### src/rtl/switch_led_io.sv
// switch_led_io: switch synchronizer/debouncer and LED register on a memory-mapped window; SWITCH_LED_IO_EVENT_EN adds switch-change event latching.
module switch_led_io #(
  parameter logic [63:0] BASE_ADDR = 64'h0000_0000_0000_1000,
  parameter int DEBOUNCE_CYCLES = 16
) (
  input  logic        clock,
  input  logic        reset,
  input  logic [63:0] address,
  input  logic [63:0] write_data,
  input  logic        MemWrite,
  input  logic        MemRead,
  output logic [63:0] read_data,
  output logic        hit,
  input  logic [17:0] switches,
  output logic [26:0] leds
);
  localparam int CW = $clog2(DEBOUNCE_CYCLES + 1);
  localparam logic [CW-1:0] LAST = CW'(DEBOUNCE_CYCLES - 1);
  logic [17:0] sync1, sync2, deb, deb_next;
  logic [CW-1:0] cnt [18];
  logic [CW-1:0] cnt_next [18];
  logic [63:0] offset;
  logic [1:0] sel;
  logic wr, rd, unused;
  logic [17:0] evt;
  assign offset = address - BASE_ADDR;
  assign hit = offset < 64'd32 && offset[2:0] == 3'd0;
  assign sel = offset[4:3];
  assign wr = MemWrite && hit;
  assign rd = MemRead && hit;
  assign unused = ^write_data[63:27];
  genvar i;
  generate
    for (i = 0; i < 18; i++) begin : g_deb
      logic differ, accept;
      assign differ = sync2[i] != deb[i];
      assign accept = differ && cnt[i] == LAST;
      assign deb_next[i] = accept ? sync2[i] : deb[i];
      assign cnt_next[i] = (!differ || accept) ? '0 : cnt[i] + 1'b1;
    end
  endgenerate
  always_ff @(posedge clock) begin
    if (reset) begin
      sync1 <= '0;
      sync2 <= '0;
      deb <= '0;
      cnt <= '{default: '0};
      leds <= '0;
    end else begin
      sync1 <= switches;
      sync2 <= sync1;
      deb <= deb_next;
      cnt <= cnt_next;
      leds <= (wr && sel == 2'd1) ? write_data[26:0] :
              (wr && sel == 2'd3) ? leds ^ write_data[26:0] : leds;
    end
  end
`ifdef SWITCH_LED_IO_EVENT_EN
  // a bit toggling on the same edge as a clearing read stays set
  always_ff @(posedge clock) begin
    if (reset) evt <= '0;
    else evt <= ((rd && sel == 2'd2) ? '0 : evt) | (deb ^ deb_next);
  end
`else
  assign evt = '0;
`endif
  always_comb begin
    read_data = !hit ? 64'd0 :
                sel == 2'd0 ? {46'd0, deb} :
                sel == 2'd1 ? {37'd0, leds} :
                sel == 2'd2 ? {46'd0, evt} : 64'd0;
  end
endmodule

### config.mk
export PLATFORM = asap7
export DESIGN_NAME = switch_led_io
export DESIGN_NICKNAME = d
export VERILOG_FILES = /design/src/rtl/switch_led_io.sv
export SDC_FILE = /design/constraint.sdc
export NUM_CORES = 1
export LEC_CHECK = 0
export BUFFER_PORTS_ARGS = -buffer_cell BUFx2_ASAP7_75t_R
export CAP_MARGIN = 30
export CORE_MARGIN = 2
export CORE_UTILIZATION = 31
export CORNER = TC
export CTS_CLUSTER_DIAMETER = 8
export CTS_CLUSTER_SIZE = 40
export DETAILED_ROUTE_END_ITERATION = 16
export SLEW_MARGIN = 30
export SYNTH_ARGS = -nofsm -noshare
export SYNTH_HDL_FRONTEND = slang
export SYNTH_SLANG_ARGS = --single-unit
### constraint.sdc
# times in ps, capacitances in fF
create_clock -name clock -period 1000 [get_ports clock]
set_input_delay 50 -clock clock [delete_from_list [all_inputs] [get_ports clock]]
set_output_delay 50 -clock clock [all_outputs]
set_load 2 [all_outputs]
After elaboration in Yosys (flattened, before gate mapping) --
Index checks and enable logic that the tools add are counted.
Operators by class: add/sub/neg operators 19, order comparisons 1, equal/unequal tests 38, mux-type cells 5, bitwise gates (word level) 1, reductions and logical operators 79
Operators with widths (number):
- 27-bit 2-to-1 mux | 5
- 5-bit by 1-bit adder with 5-bit output, second input constant | 18
- 5-bit by 4-bit == test with 1-bit output, second input constant | 18
- 64-bit by 6-bit less-than comparator with 1-bit output, second input constant | 1
- 64-bit by 13-bit subtractor with 64-bit output, second input constant | 1
- 2-bit OR reduction | 18
- 27-bit XOR | 1
- 1-bit logical AND | 22
- 1-bit logical NOT | 18
- 1-bit logical OR | 18
- 1-bit != test | 18
- 3-bit logical NOT | 1
- 2-bit by 1-bit == test with 1-bit output, second input constant | 1
- 2-bit == test, second input constant | 1
- 2-bit logical NOT | 1
- 2-bit nonzero test | 1
Storage, ports and cells: flip-flop bits (word level) 171, output and inout bits 92

Depth between registers and ports, before layout --
Gate-level depths: netlist of run 1.
depth in word-level cells 7, gate-level depth with buffers 12

Least setup slack after synthesis of run 1 --
OpenSTA, ideal clock, no wires.
path type input-to-output, start point input port address[19], end point output port read_data[17], arrival time 396.7 ps, required time 950.0 ps, setup slack 553.3 ps, stages on the path 11, cell sequence OR4x1 -> OR4x1 -> BUFx6f -> BUFx12f -> OR3x1 -> AO22x1 -> AO221x1 -> NOR3x1 -> AND5x2 -> BUFx2 -> OA211x2
On the way: longest elaborated chain between the ends 4
RTL lines:
- from (decl) | RTL line 8 | input logic [63:0] address,
- 64-bit by 13-bit subtractor with 64-bit output | RTL line 26 | assign offset = address - BASE_ADDR;
- 64-bit by 6-bit less-than comparator with 1-bit output | RTL line 27 | assign hit = offset < 64'd32 && offset[2:0] == 3'd0;
- 1-bit logical AND | RTL line 27
- 27-bit 2-to-1 mux | RTL line 68 | read_data = !hit ? 64'd0 :
- to (decl) | RTL line 12 | output logic [63:0] read_data,
No other way between the ends.

Worst setup path in the final report of run 1 --
start point input port address[14], end point output port read_data[11]
Same word-level chain as after synthesis.

==> results.json, run 1 <==
{
  "use_m3": 0.104,
  "io_pins": 242,
  "cts_resized": 0,
  "arrival_ps": 570,
  "power_density_mw_per_mm2": 2950,
  "clock_skew_ps": 6.46,
  "clock_sinks": 171,
  "vdd_drop_max_mv": 1.19,
  "r2r_end": "deb[5]",
  "ys_seq_elements": 171,
  "r2r_slack_ps": 802,
  "final_util": 0.375,
  "grt_pass1_vias": 8201,
  "clock_tree.root_cell": "BUFx4",
  "ys_async_sr_fraction": 0,
  "drc": 0,
  "leakagePower_nw": 133,
  "grt_first_pass_wirelength_um": 4240,
  "core_area_sq_um": 395,
  "die_h_um": 24.1,
  "synthesis.area_sq_um": 125,
  "grt_use_m2": 0.118,
  "ys_top_cells_by_count": "DFFHQNx1 (171), AND3x1 (118), INVx1 (74), BUFx2 (70), AND2x2 (63)",
  "syn_avg_cell_area_sq_um": 0.133,
  "ant_nets": 0,
  "cts_tree": "built",
  "ctsHoldBuffers": 35,
  "ys.flop_type": "DFFHQNx1",
  "maxSlewHeadroom": 0.565,
  "gp_congestion": 0.550,
  "period_needed_ps": 620,
  "hold_end": "leds[21]",
  "slowest_delay_ps": 100,
  "yosysSeqAreaShare": 0.398,
  "clk_latency_ps": 86,
  "busiest_layer": "M2",
  "criticalPathCategory": "input port to primary output",
  "crit_path_end_kind": "primary output",
  "cts_setup_buffers": 0,
  "num-fill-cells": 1890,
  "die_area_sq_um": 581,
  "start_kind": "input port",
  "yosysTopAreaCellShare": 0.398,
  "grt_use_total": 0.0562,
  "die_w_um": 24.1,
  "first_iter_violations": 157,
  "routedWlPerCell_um": 2.16,
  "clock_path_buffers": 2,
  "fin_nets": 1274,
  "fp-row-count": 73,
  "area_growth_pct": 18.3,
  "grt_max_degree": 87,
  "yosys_warnings": 1,
  "antenna_cells_inserted": 0,
  "cp_common_cell": "OR4x1",
  "synth_cell_types": 33,
  "synth.most_common_cell": "DFFHQNx1",
  "finalCritPeriodShare": 0.620,
  "yosys.area.top_type": "DFFHQNx1",
  "hold_viol_final": 0,
  "cts.clk_slew.worst_paths_ps": 19,
  "grt_use_m4": 0.0338,
  "overflow": 0,
  "rsz0062_at_grt": "no",
  "maxCapViolations": 0,
  "holdPathStages": 3,
  "critPathSlowestCell": "AND5x2",
  "status": "finished, final reports clean",
  "htreeDepth": 4,
  "viasPerCell": 6.88,
  "rr_startpoint": "cnt[60]",
  "wl_um": 2770,
  "post-dp-hpwl_um": 2090,
  "reg2reg_depth": 4,
  "first_pass_iters": 4,
  "min_from": "write_data[21]",
  "slew_viol_final": 0,
  "setup_tns_ps": 0,
  "required_ps": 950,
  "worstPathMaxFanout": 27,
  "vias": 8823,
  "crit_chain": "BUFx2 -> OR4x1 -> OR4x1 -> OA21x2 -> OR4x1 -> OR5x1 -> NOR3x1 -> AND5x2 -> OA211x2 -> BUFx2",
  "numCtsBuffers": 17,
  "timing.fmax_mhz": 1610,
  "layout-drive-gt1-share": 0.376,
  "netlist_top_cells_area": "DFFHQNx1 (40%), AND3x1 (8.2%), OA31x2 (5.2%)",
  "tightest_slew_ps": 139,
  "hold_path.class": "input port to register",
  "port_buffers": 166,
  "setup_violations": 0,
  "synth_cells": 938,
  "start_util": 0.317
}
logic make-up after synthesis:
| logic type | count (synthesis) | share of synthesized area |
|---|---|---|
| other | 1 | 0.000349 |
| buffers and inverters | 156 | 0.0785 |
| DFF | 171 | 0.398 |
| AOI/OAI and AO/OA | 156 | 0.171 |
| and+or+nand+nor | 416 | 0.303 |
| xor gates and xnor gates | 38 | 0.0487 |
state kept, by name, summed over array words and instances, names as in the netlist:
register  flops
cnt          90
deb          18
leds         27
sync1        18
sync2        18
cells in the final DEF (no fill, tap or decap), types with 30 or more instances in the layout:
cell / n
DFFHQNx1: 171
TIELOx1: 37
AND3x1: 118
BUFx2: 202
OR3x1: 51
NAND2x1: 36
OA31x2: 30
AND4x1: 33
NOR2x1: 48
OAI21x1: 40
AND2x2: 63
XOR2x2: 37
INVx1: 72
worst max-delay path by stage:
stage / startpoint / end / slack, ps / depth (start not counted)
floorplan: address[19] / read_data[17] / 553 / 11
global placement: address[14] / hit / 359 / 10
detailed placement: address[14] / hit / 356 / 10
CTS: address[14] / hit / 355 / 10
global route: address[14] / read_data[11] / 361 / 10
finish: address[14] / read_data[11] / 380 / 10
per-layer routing:
metal	part of all wire	wire length [um]
M2	0.40	1100
M4	0.11	292
M7	0	0
M3	0.44	1220
M5	0.055	153
M6	0	0
power breakdown:
group	total (mW)	switching [mW]	internal [mW]	leakage [nW]
Clock	0.195	0.0850	0.110	8.82
Sequential	0.207	0.00196	0.205	37.7
Combinational	0.0342	0.0173	0.0168	86.8
metrics by stage:
stage	setup slack [ps]	instances	hold slack (ps)	instance area, sq um	power, mW
after floorplan	553	974	48.9	127	0.235
after global placement	359	1209	49.2	137	0.245
after detailed placement	356	1211	49.2	138	0.245
after CTS	355	1278	0.829	147	0.440
after global routing	361	1283	0.212	148	0.447
final	380	1283	6.45	148	0.436
layout make-up:
class	count	area (sq um)	area share
multi-input combinational	610	65.4	0.442
clock inverter	9	1.65	0.0111
tap	146	4.26	0.0288
tie	37	1.62	0.0109
sequential	171	49.9	0.337
clock buffer	23	4.97	0.0336
timing repair buffer	213	17.0	0.115
inverter	74	3.28	0.0222
worst max-delay path, delay by kind of cell:
family | cells | cell delay [ps]
AOI/OAI and AO/OA | 2 | 91
buffers and inverters | 2 | 40
and+or+nand+nor | 6 | 381
No activity file was read; power rests on OpenSTA's default activity.
==> inputs of run 2 (changes only) <==
clock period = 635 ps   (was 1000 ps; I/O delays follow)
==> run 2 against run 1 <==
Total power up 62%; cell area rose by 1.4%; via count is 1.6% higher; combinational power grew 71%.
==> results.json, run 2 (same netlist as run 1, synthesis figures left out) <==
{
  "setup_ws_ps": 109,
  "drc": 0,
  "route.m3.wl_um": 1250,
  "vdd_drop_max_mv": 1.93,
  "tightest_slew_ps": 190,
  "slew_viol_final": 0,
  "ant_nets": 0,
  "first_iter_violations": 197,
  "reg2reg_depth": 4,
  "post-dp-hpwl_um": 2060,
  "power_density_mw_per_mm2": 4690,
  "start_kind": "input port",
  "area_growth_pct": 19.9,
  "die_area_sq_um": 581,
  "viasPerCell": 6.75,
  "pre_cts_ws_ps": 106,
  "rsz0062_at_grt": "no",
  "clk_latency_ps": 86,
  "crit_path_end_kind": "primary output",
  "setup_tns_ps": 0,
  "setup_violations": 0,
  "criticalPathCategory": "input port to primary output",
  "fin_nets": 1318,
  "cts_tree": "built",
  "hold_ws_ps": 4.80,
  "combPwrFrac": 0.083,
  "overflow": 0,
  "layout_commonest_cell": "BUFx2",
  "m4RoutedLength_um": 329,
  "largestRegisters": "cnt: 90 flops, leds: 27 flops",
  "finalCritPeriodShare": 0.828,
  "largest_reg_flops": 90,
  "worstPathMaxFanout": 27,
  "grt_max_degree": 83,
  "leakagePower_nw": 134,
  "htreeDepth": 4,
  "p_int_uw": 545,
  "hold_viol_final": 0,
  "holdPathStages": 4,
  "vias": 8961,
  "layout_common_cells": "BUFx2 (250), DFFHQNx1 (171), AND3x1 (118)",
  "io_pins": 242,
  "status": "finished, final reports clean",
  "clock_skew_ps": 6.48,
  "die_w_um": 24.1,
  "antenna_cells_inserted": 0,
  "hold_path.class": "input port to register",
  "wl_um": 2770,
  "p_sw_uw": 160,
  "first_pass_iters": 4,
  "port_buffers": 166,
  "clock_path_buffers": 2,
  "fp-row-count": 73,
  "sw_frac_of_total": 0.227,
  "required_ps": 603,
  "wl_m2_um": 1070,
  "cts.clk_slew.worst_paths_ps": 18,
  "core_area_sq_um": 395,
  "start_util": 0.317,
  "maxSlewHeadroom": 0.406,
  "layout-drive-gt1-share": 0.400,
  "grt_first_pass_wirelength_um": 4270,
  "die_h_um": 24.1,
  "grt_pass1_vias": 8560,
  "arrival_ps": 494,
  "top_register": "cnt",
  "routedWlPerCell_um": 2.09,
  "grt_use_total": 0.0561,
  "period_needed_ps": 526,
  "timing.fmax_mhz": 1900,
  "p_seq_frac": 0.462,
  "maxCapViolations": 0,
  "gp_congestion": 0.551,
  "cts_resized": 0,
  "clock_sinks": 171,
  "numCtsBuffers": 17,
  "clock_tree.root_cell": "BUFx4",
  "clockPowerShare": 0.455
}
-- run 2: cell count changes in the layout (fill, tap and decap cells not counted), sizes merged --
cell     change
BUF         +46
CKINVDC      -2
-- run 2: what timing repair did --
| action | in CTS | in global routing |
|---|---|---|
| endpoints found under the hold margin | 45 | 2 |
| setup buffers | 0 | 0 |
| endpoints found under the setup margin | 0 | 0 |
| hold buffers | 81 | 2 |
-- run 2: worst max-delay path, stage by stage --
cell and delay (ps):
BUFx2 17, OR4x1 52, OR4x1 88, OA21x2 45
OR4x1 35, OR5x1 45, NOR3x1 21, AND5x2 84
OA211x2 46, BUFx2 22
-- run 2: power by group through the flow --
stage                     Clock (mW)  Sequential [mW]  Combinational (mW)
final                          0.321            0.326              0.0584
after global routing           0.335            0.325              0.0618
after CTS                      0.326            0.326              0.0579
after detailed placement           0            0.337              0.0492
after global placement             0            0.337              0.0488
after floorplan                    0            0.336              0.0342
-- run 2: cell type report --
cell class	instances	area, sq um
Clock inverter	7	0.889
Inverter	74	3.28
Fill cell	1841	245
Tie cell	37	1.62
Multi-Input combinational cell	610	65.4
Clock buffer	25	5.63
Tap cell	146	4.26
Timing Repair Buffer	257	19.1
Sequential cell	171	49.9
-- run 2: worst paths after layout --
kind                                startpoint            end  slack, ps
worst min-delay path            write_data[14]       leds[14]          5
worst max-delay path               address[14]  read_data[11]        109
worst max register to register         cnt[10]        deb[15]        438
worst min register to register       sync1[14]      sync2[14]         43
-- run 2: through the flow --
stage | util | total power, mW | instances | area, sq um
after floorplan | - | 0.371 | 974 | 127
after global placement | 0.348 | 0.386 | 1210 | 137
after detailed placement | 0.348 | 0.386 | 1210 | 137
after CTS | 0.379 | 0.710 | 1323 | 150
after global routing | 0.380 | 0.722 | 1327 | 150
final | 0.380 | 0.705 | 1327 | 150
-- run 2: per-layer routing --
| metal | up-vias | share of wire | GRT usage |
|---|---|---|---|
| M5 | 0 | 0.044 | 0.0178 |
| M7 | - | 0 | 0 |
| M3 | 435 | 0.45 | 0.108 |
| M6 | 0 | 0 | 0 |
| M1 | 3682 | - | - |
| M4 | 120 | 0.12 | 0.0359 |
| M2 | 4724 | 0.39 | 0.114 |
==> inputs of run 3 (changes only) <==
ABC_AREA = 1   (was unset)
clock period = 460 ps   (was 635 ps; I/O delays follow)
==> run 3 against run 2 <==
Sequential power grew 38%; total power increased by 56%; synthesized area is 15% higher; routed wire length up 14%; sequential cell count unchanged; final cell count grew 26%; via count rose by 12%; sequential share of layout area decreased by 4.9 points; global-route usage increased by 0.32 points; combinational power increased by 70%; critical endpoint is now read_data[17].
==> results.json, run 3 <==
{
  "status": "finished, final reports clean",
  "layout-drive-gt1-share": 0.381,
  "drc": 0,
  "crit_chain": "BUFx2 -> NOR2x2 -> NAND2x2 -> NOR2x2 -> NAND2x2 -> NOR2x2 -> NAND3x1 -> XNOR2x2 -> NOR3x2 -> INVx2 -> NOR2x2 -> BUFx3 -> AND3x1 -> BUFx2",
  "gp_congestion": 0.551,
  "worstPathMaxFanout": 18,
  "htreeDepth": 4,
  "fp-row-count": 79,
  "combPwrFrac": 0.090,
  "overflow": 0,
  "start_kind": "input port",
  "ys.flop_type": "DFFHQNx1",
  "ys_seq_elements": 171,
  "num-fill-cells": 2198,
  "leakagePower_nw": 160,
  "wl_um": 3150,
  "timing.fmax_mhz": 2320,
  "required_ps": 437,
  "p_sw_uw": 269,
  "sw_frac_of_total": 0.245,
  "top_register": "cnt",
  "synth_comb_area_leader": "simple AND/OR/NAND/NOR gates",
  "wl_m2_um": 1190,
  "antenna_cells_inserted": 0,
  "synthAdderAreaFrac": 0,
  "rsz0062_at_grt": "no",
  "clock_path_buffers": 2,
  "placed_cell_area_sq_um": 158,
  "slew_viol_final": 0,
  "numCtsBuffers": 17,
  "yosys.area.top_type": "DFFHQNx1",
  "layout_common_cells": "BUFx2 (274), INVx1 (204), DFFHQNx1 (171)",
  "ctsHoldBuffers": 108,
  "clockPowerShare": 0.498,
  "vdd_drop_max_mv": 3.55,
  "post-dp-hpwl_um": 2550,
  "vias": 9996,
  "p_seq_frac": 0.411,
  "setup_violations": 0,
  "grt_pass1_vias": 9951,
  "die_area_sq_um": 653,
  "highest_layer": "M5",
  "largest_reg_flops": 90,
  "first_iter_violations": 111,
  "area_growth_pct": 22.2,
  "maxSlewHeadroom": 0.478,
  "largestRegisters": "cnt: 90 flops, leds: 27 flops",
  "cts_tree": "built",
  "period_needed_ps": 431,
  "synth-xor-area-share": 0.0134,
  "cts_resized": 0,
  "first_pass_iters": 4,
  "hold_path.class": "input port to register",
  "tightest_slew_ps": 167,
  "ys_top_cells_by_count": "INVx1 (206), DFFHQNx1 (171), NOR2x1 (136), AND3x1 (111), NAND2x1 (100)",
  "grt_first_pass_wirelength_um": 4920,
  "die_w_um": 25.5,
  "m4RoutedLength_um": 324,
  "fin_nets": 1647,
  "core_area_sq_um": 458,
  "route.m3.wl_um": 1490,
  "reg2reg_depth": 7,
  "p_int_uw": 829,
  "io_pins": 242,
  "cpLargestDelayFamily": "simple AND/OR/NAND/NOR gates",
  "clk_latency_ps": 82,
  "final_cell_area_sq_um": 176,
  "die_h_um": 25.5,
  "rr_startpoint": "cnt[80]",
  "crit_path_end_kind": "primary output",
  "yosys_warnings": 1,
  "slowest_delay_ps": 44,
  "grt_max_degree": 49,
  "synth_cell_types": 29,
  "synth-compound-area-share": 0.166,
  "netlist_top_cells_area": "DFFHQNx1 (35%), NOR2x1 (8.3%), AND3x1 (6.7%)",
  "layout_commonest_cell": "BUFx2",
  "r2r_end": "cnt[82]",
  "synth-simple-area-share": 0.373,
  "yosysTopAreaCellShare": 0.347,
  "crit_path_end": "read_data[17]",
  "synth_cells": 1215,
  "arrival_ps": 408,
  "clock_skew_ps": 8.29,
  "routedWlPerCell_um": 1.89,
  "finalCritPeriodShare": 0.937,
  "power.total_mw": 1.10,
  "maxCapViolations": 0,
  "clock_tree.root_cell": "BUFx8",
  "critPathSlowestCell": "XNOR2x2",
  "power_density_mw_per_mm2": 6240,
  "clock_sinks": 171,
  "synthesis.area_sq_um": 144,
  "hold_viol_final": 0,
  "grt_use_total": 0.0594,
  "port_buffers": 166,
  "ys_async_sr_fraction": 0,
  "startpoint": "address[17]",
  "cts_setup_buffers": 0,
  "setup_tns_ps": 0,
  "yosysSeqAreaShare": 0.347,
  "start_util": 0.314,
  "ant_nets": 0,
  "syn_avg_cell_area_sq_um": 0.118,
  "cts.clk_slew.worst_paths_ps": 15,
  "cp_common_cell": "NOR2x2",
  "viasPerCell": 5.99,
  "r2r_slack_ps": 230,
  "synth.most_common_cell": "INVx1",
  "crit_buf_inv": 4,
  "criticalPathCategory": "input port to primary output",
  "cp.depth": 14
}
run 3: tightest hold or removal path: cells and delay by family:
kind	cells	cell delay, ps
buffers and inverters	2	59
AND/OR/NAND/NOR	1	17
run 3: metal layers:
metal	global-route usage	up-vias
M1	-	4304
M2	0.119	5163
M3	0.120	400
M4	0.0304	129
M5	0.0204	0
M6	0	0
M7	0	-
run 3: logic make-up (layout without fill, tap and decap cells):
group / Yosys count / count (layout)
buffers and inverters: 277 / 536
xor gates and xnor gates: 12 / 12
AOI/OAI and AO/OA: 216 / 216
and+or+nand+nor: 538 / 538
other: 1 / 37
DFF: 171 / 171
run 3: layout make-up:
class	count	area, sq um	share of cell area
flip-flops and latches	171	49.9	0.284
inverters	215	9.58	0.0545
repair buffers	289	21.7	0.123
well taps	158	4.61	0.0262
clock inverters	11	2.27	0.0129
tie cells	37	1.62	0.00920
clock buffers	21	6.82	0.0388
multi-input cells	766	79.4	0.452
run 3: stage by stage:
stage	utilization	hold WS (ps)	instances	setup WS (ps)
3_3_place_gp	0.345	47.0	1526	20.4
3_5_place_dp	0.345	47.2	1526	18.3
6_report	0.384	7.67	1668	29.0
5_1_grt	0.384	5.90	1668	7.17
4_1_cts	0.383	2.91	1666	22.5
2_1_floorplan	-	30.0	1251	69.2
run 3: worst min path at each step:
stage,depth (start not counted),end,startpoint
floorplan,1,sync1[10],switches[10]
global placement,2,sync1[2],switches[2]
detailed placement,2,sync1[14],switches[14]
CTS,6,leds[2],write_data[2]
global route,6,leds[4],write_data[4]
finish,3,sync2[12],reset
run 3: power by group through the flow:
stage	Sequential [mW]	Clock, mW	Combinational [mW]
after floorplan	0.464	0	0.0596
after global placement	0.464	0	0.0825
after detailed placement	0.464	0	0.0829
after CTS	0.452	0.556	0.0984
after global routing	0.451	0.570	0.105
final	0.451	0.547	0.0992
